### config.mk
export PLATFORM = asap7
export DESIGN_NAME = regfile_write_arbiter
export DESIGN_NICKNAME = d
export VERILOG_FILES = /design/src/rtl/regfile_pkg.sv /design/src/rtl/reg_scoreboard.sv /design/src/rtl/regfile_write_arbiter.sv
export SDC_FILE = /design/constraint.sdc
export NUM_CORES = 1
export LEC_CHECK = 0
export BUFFER_PORTS_ARGS = -buffer_cell BUFx2_ASAP7_75t_R
export CAP_MARGIN = 20
export CORE_MARGIN = 0.5
export CORE_UTILIZATION = 57
export CORNER = BC
export CTS_BUF_LIST = BUFx8_ASAP7_75t_R BUFx16f_ASAP7_75t_R
export CTS_CLUSTER_SIZE = 10
export DETAILED_ROUTE_END_ITERATION = 6
export GPL_TIMING_DRIVEN = 1
export PLACE_DENSITY = 0.94
export REMOVE_ABC_BUFFERS = 1
export SKIP_CTS_REPAIR_TIMING = 1
export SYNTH_ARGS = -nofsm -noshare
export SYNTH_HDL_FRONTEND = slang
export SYNTH_SLANG_ARGS = --single-unit
### constraint.sdc
# times in ps, capacitances in fF
create_clock -name clk -period 320 [get_ports clk]
set_clock_uncertainty 10 [all_clocks]
set_input_delay 64 -clock clk [delete_from_list [all_inputs] [get_ports clk]]
set_output_delay 64 -clock clk [all_outputs]
set_load 1 [all_outputs]
### src/rtl/regfile_pkg.sv
// regfile_pkg: shared parameters for the register file, its write arbiter
// and decode.
//   DW   - data width
//   AW   - register address width
//   NREG - number of architectural registers (2**AW)
//   CW   - width of each per-register outstanding-write counter
//   SRC_ALU / SRC_MEM - writeback source indices used by the round-robin state
package regfile_pkg;

  localparam int DW   = 32;
  localparam int AW   = 5;
  localparam int NREG = 1 << AW;
  localparam int CW   = 2;

  localparam logic SRC_ALU = 1'b0;
  localparam logic SRC_MEM = 1'b1;

endpackage

### src/rtl/reg_scoreboard.sv
// reg_scoreboard: per-register count of writes that have been issued but not
// yet committed to the register file.
//   clk, rst   - clock; synchronous active-high reset clears every count
//   iss_valid  - decode issuing an instruction with destination iss_addr
//   iss_addr   - destination register of the issuing instruction
//   iss_ready  - low when the destination count is saturated (never for r0)
//   dec_valid  - register file commits a write this edge (registered RW)
//   dec_addr   - register being committed (registered DA)
//   pending    - bit i set while register i has an outstanding write
module reg_scoreboard #(
  parameter int AW = regfile_pkg::AW,
  parameter int CW = regfile_pkg::CW
) (
  input  logic                 clk,
  input  logic                 rst,
  input  logic                 iss_valid,
  input  logic [AW-1:0]        iss_addr,
  output logic                 iss_ready,
  input  logic                 dec_valid,
  input  logic [AW-1:0]        dec_addr,
  output logic [(2**AW)-1:0]   pending
);

  localparam logic [CW-1:0] CNT_MAX  = {CW{1'b1}};
  localparam logic [CW-1:0] CNT_ZERO = {CW{1'b0}};
  localparam logic [CW-1:0] CNT_ONE  = {{(CW-1){1'b0}}, 1'b1};

  logic [(2**AW)-1:0] sat_s;
  logic               inc_s;

  // r0 is never tracked, so it can always accept an issue
  assign iss_ready = !sat_s[iss_addr] || (iss_addr == {AW{1'b0}});
  assign inc_s     = iss_valid && iss_ready && (iss_addr != {AW{1'b0}});

  for (genvar i = 0; i < (2**AW); i++) begin : g_cnt
    logic [CW-1:0] cnt_r;
    logic          inc_hit_s;
    logic          dec_hit_s;

    assign inc_hit_s = inc_s && (iss_addr == AW'(i));
    assign dec_hit_s = dec_valid && (dec_addr == AW'(i));

    // Outstanding-write counter: coincident inc/dec cancel, a decrement of
    // zero is a protocol error and leaves the count at zero
    always_ff @(posedge clk) begin
      if (rst) begin
        cnt_r <= CNT_ZERO;
      end else if (inc_hit_s && !dec_hit_s) begin
        cnt_r <= cnt_r + CNT_ONE;
      end else if (dec_hit_s && !inc_hit_s && (cnt_r != CNT_ZERO)) begin
        cnt_r <= cnt_r - CNT_ONE;
      end else begin
        cnt_r <= cnt_r;
      end
    end

    assign sat_s[i]   = (cnt_r == CNT_MAX);
    assign pending[i] = (cnt_r != CNT_ZERO);
  end

endmodule

### src/rtl/regfile_write_arbiter.sv
// regfile_write_arbiter: shares the register file's single write port between
// the ALU and load writeback sources and tracks in-flight writes.
//   clk, rst                      - clock; synchronous active-high reset
//   alu_valid/alu_addr/alu_data   - ALU writeback request, alu_ready = grant
//   mem_valid/mem_addr/mem_data   - load writeback request, mem_ready = grant
//   iss_valid/iss_addr/iss_ready  - decode destination issue handshake
//   RW/DA/D_DATA                  - registered register-file write port
//   pending                       - per-register outstanding-write flags
module regfile_write_arbiter
  import regfile_pkg::*;
#(
  parameter int DW = regfile_pkg::DW,
  parameter int AW = regfile_pkg::AW,
  parameter int CW = regfile_pkg::CW
) (
  input  logic                clk,
  input  logic                rst,
  input  logic                alu_valid,
  output logic                alu_ready,
  input  logic [AW-1:0]       alu_addr,
  input  logic [DW-1:0]       alu_data,
  input  logic                mem_valid,
  output logic                mem_ready,
  input  logic [AW-1:0]       mem_addr,
  input  logic [DW-1:0]       mem_data,
  input  logic                iss_valid,
  output logic                iss_ready,
  input  logic [AW-1:0]       iss_addr,
  output logic                RW,
  output logic [AW-1:0]       DA,
  output logic [DW-1:0]       D_DATA,
  output logic [(2**AW)-1:0]  pending
);

  logic          last_r;
  logic          tie_s;
  logic          grant_alu_s;
  logic          grant_mem_s;
  logic [AW-1:0] win_addr_s;
  logic [DW-1:0] win_data_s;

  // Grant selection: a lone request wins outright; on a tie the source that
  // did not win the previous tie is chosen
  always_comb begin
    tie_s       = alu_valid && mem_valid;
    grant_alu_s = 1'b0;
    grant_mem_s = 1'b0;
    win_addr_s  = alu_addr;
    win_data_s  = alu_data;
    if (tie_s) begin
      grant_alu_s = (last_r == SRC_MEM);
      grant_mem_s = (last_r != SRC_MEM);
    end else begin
      grant_alu_s = alu_valid;
      grant_mem_s = mem_valid;
    end
    if (grant_mem_s) begin
      win_addr_s = mem_addr;
      win_data_s = mem_data;
    end else begin
      win_addr_s = alu_addr;
      win_data_s = alu_data;
    end
  end

  assign alu_ready = grant_alu_s;
  assign mem_ready = grant_mem_s;

  // Write-port registers and round-robin state; r0 writes handshake but
  // never raise RW, and DA/D_DATA hold when nothing is granted
  always_ff @(posedge clk) begin
    if (rst) begin
      RW     <= 1'b0;
      DA     <= {AW{1'b0}};
      D_DATA <= {DW{1'b0}};
      last_r <= SRC_MEM;
    end else begin
      if (grant_alu_s || grant_mem_s) begin
        RW     <= (win_addr_s != {AW{1'b0}});
        DA     <= win_addr_s;
        D_DATA <= win_data_s;
      end else begin
        RW     <= 1'b0;
      end
      if (tie_s) begin
        last_r <= grant_alu_s ? SRC_ALU : SRC_MEM;
      end
    end
  end

  // Counts retire on the edge the register file commits, i.e. while RW is high
  reg_scoreboard #(
    .AW (AW),
    .CW (CW)
  ) u_scoreboard (
    .clk       (clk),
    .rst       (rst),
    .iss_valid (iss_valid),
    .iss_addr  (iss_addr),
    .iss_ready (iss_ready),
    .dec_valid (RW),
    .dec_addr  (DA),
    .pending   (pending)
  );

endmodule
==> results.yml, run 1 <==
run_status:
  status: "complete, no violations"
grt:
  overflow: 0
  grt.total_usage_pct: 13.3
  grt_pass1_vias: 7709
  grt_pass1_wl_mm: 3.60
  grt_max_degree: 49
floorplanning:
  rows: 49
  ios: 157
  die-height_um: 14.3
  core_area_um2: 175
  start_util_pct: 57.6
  die_w_um: 14.3
  die-area_um2: 204
clocking:
  htreeDepth: 3
  numCtsBuffers: 9
  cts_tree: "done"
  clock_sinks: 103
  clk_latency_ps: 43
  cts.path.max_buffers: 2
  clk_pin_slew_ps: 16
  root_buffer: "BUFx8"
timing:
  fin_crit_sh_pct: 98.1
  finalCriticalPeriod_ps: 314
  drv_slew: 0
  slew_headroom_pct: 63.2
  fmax_mhz: 3190
  setup_tns_ps: 0
  rsz0062_at_grt: "no"
  setup_viol: 0
  tightest_slew_ps: 118
  final-hold-violation-count: 0
routing:
  detail-route-antenna-nets: 0
  drt_iter0_markers: 192
  wl_mm: 2.28
  routedWlPerCell_um: 1.99
  viasPerCell: 7.51
  firstDrtPassIters: 4
  drc_errors: 0
  vias: 8588
synthesis:
  syn-cell-area_um2: 101
  yosysSeqAreaShare_pct: 29.8
  syn_inst: 860
  ys.warnings.count: 1
  yosys.cell_types.count: 38
  ys_ff_latch: 103
  yosys.area.top_type: "DFFHQNx1"
  synthFlopType: "DFFHQNx1"
  synth_top_area_share_pct: 29.8
  synth_area_per_cell_um2: 0.117
  async_flop_share_pct: 0
  synthTopCellsByArea: "DFFHQNx1 (30%), OA211x2 (10%), NAND2x1 (9.5%)"
setup_path:
  crit_fanout: 8
  r2r_slack_ps: 33
  r2r_end: "u_scoreboard.g_cnt[3].cnt_r[0]"
  crit_path_frequent_cell: "OA211x2"
  reg2reg_from: "u_scoreboard.g_cnt[10].cnt_r[1]"
  arrival_ps: 240
  slowest_stage: "OR4x2"
  end_kind: "output pin"
  start_kind: "input pin"
  worstPathRequired_ps: 246
  critPathMaxStageDelay_ps: 34
  worst-r2r-cell-count: 10
  critPathKind: "input pin to output pin"
  path_cells: "BUFx3 -> BUFx6f -> OR3x1 -> OA211x2 -> OA21x2 -> OR4x2 -> OA211x2 -> BUFx2"
final_layout:
  nNetsFinal: 1125
  final_cell_area_um2: 120
  drive_gt1_share_pct: 44.5
  antenna_cells: 0
  fillCellCount: 841
  final_util_pct: 68.6
  area_growth_pct: 19.1
placed_design:
  placement.io_buffers: 156
  dpl.hpwl_mm: 1.71
  placed_area_um2: 115
  gp_congestion: 0.604
min_path:
  min_from: "rst"
  holdPathEnd: "u_scoreboard.g_cnt[16].cnt_r[0]"
  hp-class: "input pin to flip-flop"
  hold_depth: 2
power:
  clkPwrFrac_pct: 33.9
  power.internal_mw: 0.832
  combinationalPowerShare_pct: 19.9
  p_seq_share_pct: 46.2
  switching_power_mw: 0.301
  vdd_drop_max_mv: 3.11
  power_density_mw_per_mm2: 9440
  total_leakage_power_nw: 82.4
  p_sw_share_pct: 26.6
job:
  drv_cap: 0
-- cells in the final DEF, fill, tap and decap left out, drive strengths merged, types with 2 or more instances in the layout --
cell type	instances
BUF	232
NAND2	110
DFFHQN	103
OA211	89
INV	89
AND2	74
AO21	61
OR3	59
OAI21	40
AND3	33
AOI21	27
NOR2	26
OA21	24
OR2	15
OR4	15
NOR3	14
AND4	9
XNOR2	5
AOI211	4
OAI22	3
OR5	3
AO32	2
AO221	2
OA22	2
NAND3	2
-- synthesized netlist by cell type, types with 2 or more instances --
master    number
NAND2x1      109
DFFHQNx1     103
OA211x2       89
INVx1         85
AND2x2        74
OR3x1         59
AO21x1        58
BUFx2         44
OAI21x1       40
AND3x1        33
AOI21x1       27
NOR2x1        25
OA21x2        24
OR2x2         15
OR4x1         14
NOR3x1        12
AND4x1         9
XNOR2x2        5
AOI211x1       4
BUFx6f         4
AO21x2         3
OAI22x1        3
AO221x1        2
AO32x1         2
NOR3x2         2
OA22x2         2
OR5x1          2
-- per-layer routing --
metal	vias to the layer above	GRT usage, %	routed length, um
M1	3341	-	-
M2	4476	29.3	767
M3	701	26.7	1120
M4	70	5.65	336
M5	0	3.03	48
M6	0	0	0
M7	-	0	0
-- kinds of logic (layout without fill, tap and decap cells) --
logic type	count (synthesis)	count (layout)	synth area share [%]
compound gates	256	256	28.1
xor+xnor	5	5	0.796
buf+inv	135	321	7.77
flops	103	103	29.8
simple gates	361	361	33.5
-- per-stage QoR --
step | cells | power (mW) | hold slack [ps] | worst slack (ps)
after floorplan | 811 | 0.676 | 36.0 | -37.0
after global placement | 1107 | 0.757 | 39.1 | -11.6
after detailed placement | 1107 | 0.759 | 39.9 | -14.2
after CTS | 1123 | 1.13 | 29.7 | -11.6
after global routing | 1144 | 1.16 | 29.3 | 1.84
final | 1144 | 1.13 | 30.2 | 6.03
-- state kept, by name, summed over array words and instances, names as in the netlist --
signal,count
D_DATA,32
last_r,1
RW,1
DA,5
u_scoreboard.g_cnt.cnt_r,64
-- how the worst max path moves through the flow --
| stage | from | end | slack (ps) | cells after the start |
|---|---|---|---|---|
| finish | iss_addr[0] | iss_ready | 6 | 8 |
| CTS | u_scoreboard.g_cnt[4].cnt_r[0] | iss_ready | -12 | 6 |
| global route | u_scoreboard.g_cnt[10].cnt_r[1] | iss_ready | 2 | 6 |
| floorplan | alu_valid | RW | -37 | 7 |
| global placement | iss_addr[0] | u_scoreboard.g_cnt[25].cnt_r[0] | -12 | 11 |
| detailed placement | iss_addr[0] | u_scoreboard.g_cnt[26].cnt_r[0] | -14 | 11 |
-- layout make-up --
| cell class | instances | area [um^2] | area share [%] |
|---|---|---|---|
| multi-input cells | 622 | 63.0 | 52.5 |
| flip-flops and latches | 103 | 30.2 | 25.1 |
| repair buffers | 219 | 17.5 | 14.6 |
| inverters | 86 | 3.79 | 3.16 |
| well taps | 98 | 2.86 | 2.38 |
| clock buffers | 13 | 2.57 | 2.14 |
| clock inverters | 3 | 0.131 | 0.109 |
-- critical path: cells and delay by family --
kind,cells,cell delay [ps]
buf+inv,3,50
simple gates,2,56
compound gates,3,67
-- power groups by stage --
stage | logic [mW] | registers [mW] | clock network (mW)
4_1_cts | 0.221 | 0.524 | 0.386
3_5_place_dp | 0.220 | 0.539 | 0
6_report | 0.226 | 0.523 | 0.384
5_1_grt | 0.234 | 0.524 | 0.400
2_1_floorplan | 0.139 | 0.537 | 0
3_3_place_gp | 0.218 | 0.539 | 0
Power figures use the tool's default switching activity.
==> run 2: changes to the inputs <==
--- a/config.mk
+++ b/config.mk
@@ -8,13 +8,13 @@
 export BUFFER_PORTS_ARGS = -buffer_cell BUFx2_ASAP7_75t_R
 export CAP_MARGIN = 20
 export CORE_MARGIN = 0.5
-export CORE_UTILIZATION = 57
+export CORE_UTILIZATION = 51
 export CORNER = BC
 export CTS_BUF_LIST = BUFx8_ASAP7_75t_R BUFx16f_ASAP7_75t_R
 export CTS_CLUSTER_SIZE = 10
 export DETAILED_ROUTE_END_ITERATION = 6
 export GPL_TIMING_DRIVEN = 1
-export PLACE_DENSITY = 0.94
+export PLACE_DENSITY = 0.9
 export REMOVE_ABC_BUFFERS = 1
 export SKIP_CTS_REPAIR_TIMING = 1
 export SYNTH_ARGS = -nofsm -noshare
==> constraint.sdc (replaced) <==
# times in ps, capacitances in fF
create_clock -name clk -period 250 [get_ports clk]
set_clock_uncertainty 10 [all_clocks]
set_input_delay 50 -clock clk [delete_from_list [all_inputs] [get_ports clk]]
set_output_delay 50 -clock clk [all_outputs]
set_load 1 [all_outputs]
==> run 2 against run 1 <==
  * The flow now finishes with violations (setup timing)
  * Die area is 11% higher
  * Largest cell class unchanged
  * Critical path depth decreased by 1
  * Critical endpoint unchanged
  * Largest power group unchanged
  * Via count up 3.8%
  * Global-route usage fell by 0.95 points
  * Sequential share of layout area fell by 2.2 points
  * Power rose by 26%
  * Register-to-register slack lost 56 ps
  * Sequential power grew 27%
  * Combinational power grew 50%
==> results.yml, run 2 (synthesized netlist as in run 1, its figures left out) <==
run_status:
  status: "finished, violations left"
  violations: "setup timing"
timing:
  tightest_slew_ps: 79.8
  finalCriticalPeriod_ps: 295
  drv_slew: 0
  fin_crit_sh_pct: 118
  setup_viol: 51
  slew_headroom_pct: 75.1
  final-hold-violation-count: 0
  final.setup.worst_slack_ps: -45.3
  rsz0062_at_grt: "yes"
  fmax_mhz: 3390
grt:
  grt.total_usage_pct: 12.3
  overflow: 0
  grt_max_degree: 43
  grt_pass1_wl_mm: 3.66
  grt_pass1_vias: 8085
routing:
  dr_wl_m4_um: 345
  wl_m2_um: 865
  firstDrtPassIters: 4
  detail-route-antenna-nets: 0
  drc_errors: 0
  drt_iter0_markers: 241
  vias: 8912
  wl_mm: 2.47
  viasPerCell: 7.18
  route.m3.wl_mm: 1.19
  routedWlPerCell_um: 1.99
placed_design:
  placement.io_buffers: 156
  placed_area_um2: 123
  gp_congestion: 0.616
  dpl.hpwl_mm: 1.81
  post-place-cells: 1200
clocking:
  htreeDepth: 3
  root_buffer: "BUFx8"
  clk_latency_ps: 44
  clock_sinks: 103
  clk_pin_slew_ps: 19
  cts_tree: "done"
  numCtsBuffers: 9
  cts.path.max_buffers: 2
setup_path:
  worstPathRequired_ps: 190
  critPathKind: "flip-flop to output pin"
  start_kind: "flip-flop"
  worst-path-buf-inv: 2
  slowest_stage: "DFFHQNx1"
  arrival_ps: 235
  critical_path.top_delay_family: "compound AO/OA/AOI/OAI gates"
  crit_fanout: 2
  end_kind: "output pin"
  path_cells: "OR3x1 -> OA211x2 -> OA21x2 -> OR4x2 -> BUFx3 -> OA211x2 -> BUFx3"
  critPathMaxStageDelay_ps: 43
power:
  power_density_mw_per_mm2: 10900
  total_leakage_power_nw: 95.9
  vdd_drop_max_mv: 4.43
  p_total_mw: 1.43
final_layout:
  area_growth_pct: 29.7
  final_cell_mix: "BUFx2 (154), BUFx3 (127), NAND2x1 (107), DFFHQNx1 (103), OA211x2 (89)"
  final_common_cell: "BUFx2"
  fillCellCount: 878
  antenna_cells: 0
  top_regs: "u_scoreboard.g_cnt.cnt_r (64), D_DATA (32), DA (5)"
  drive_gt1_share_pct: 49.7
  final_cell_area_um2: 131
  final_cells: 1241
  nNetsFinal: 1219
  largest_reg_flops: 64
  regMostFlops: "u_scoreboard.g_cnt.cnt_r"
min_path:
  hp-class: "input pin to flip-flop"
floorplanning:
  ios: 157
  core_area_um2: 193
  die-height_um: 15.1
  die_w_um: 15.1
  die-area_um2: 227
  start_util_pct: 52.3
  rows: 51
job:
  drv_cap: 0
-- run 2: where the power goes --
part	switching (mW)	total, mW	internal (mW)
Clock	0.217	0.423	0.206
Combinational	0.164	0.339	0.176
Sequential	0.0179	0.664	0.646
Total	0.398	1.43	1.03
-- run 2: cell type report --
type                       instances  area [um^2]  area share, %
clock buffer                      11         1.92           1.47
clock inverter                     4        0.262          0.201
inverter                          86         3.82           2.92
multi-input combinational        622         64.5           49.4
sequential                       103         30.0           23.0
tap                              102         2.97           2.28
timing repair buffer             313         27.1           20.8
-- run 2: routing by layer --
metal	global-route usage [%]	part of all wire [%]
M6	0	0
M2	28.1	35
M5	2.57	2.5
M7	0	0.081
M3	25.0	48
M4	4.35	14
-- run 2: path summary, 6_finish.rpt --
check,startpoint,endpoint,slack [ps],depth (start not counted)
min reg2reg,u_scoreboard.g_cnt[19].cnt_r[1],u_scoreboard.g_cnt[19].cnt_r[1],43,2
max,u_scoreboard.g_cnt[26].cnt_r[0],iss_ready,-45,7
max reg2reg,u_scoreboard.g_cnt[10].cnt_r[1],u_scoreboard.g_cnt[6].cnt_r[0],-23,10
min,rst,u_scoreboard.g_cnt[16].cnt_r[0],10,2
-- run 2: per-stage QoR --
| step | setup TNS, ps | worst slack (ps) | hold slack (ps) | util, % |
|---|---|---|---|---|
| after floorplan | -5259 | -93.0 | 34.7 | - |
| after global placement | -3178 | -61.1 | 42.3 | 63.9 |
| after detailed placement | -3303 | -63.7 | 43.2 | 63.9 |
| after CTS | -478 | -57.6 | 11.2 | 65.1 |
| after global routing | -678 | -48.4 | 9.46 | 67.9 |
| final | -550 | -45.3 | 9.86 | 67.9 |
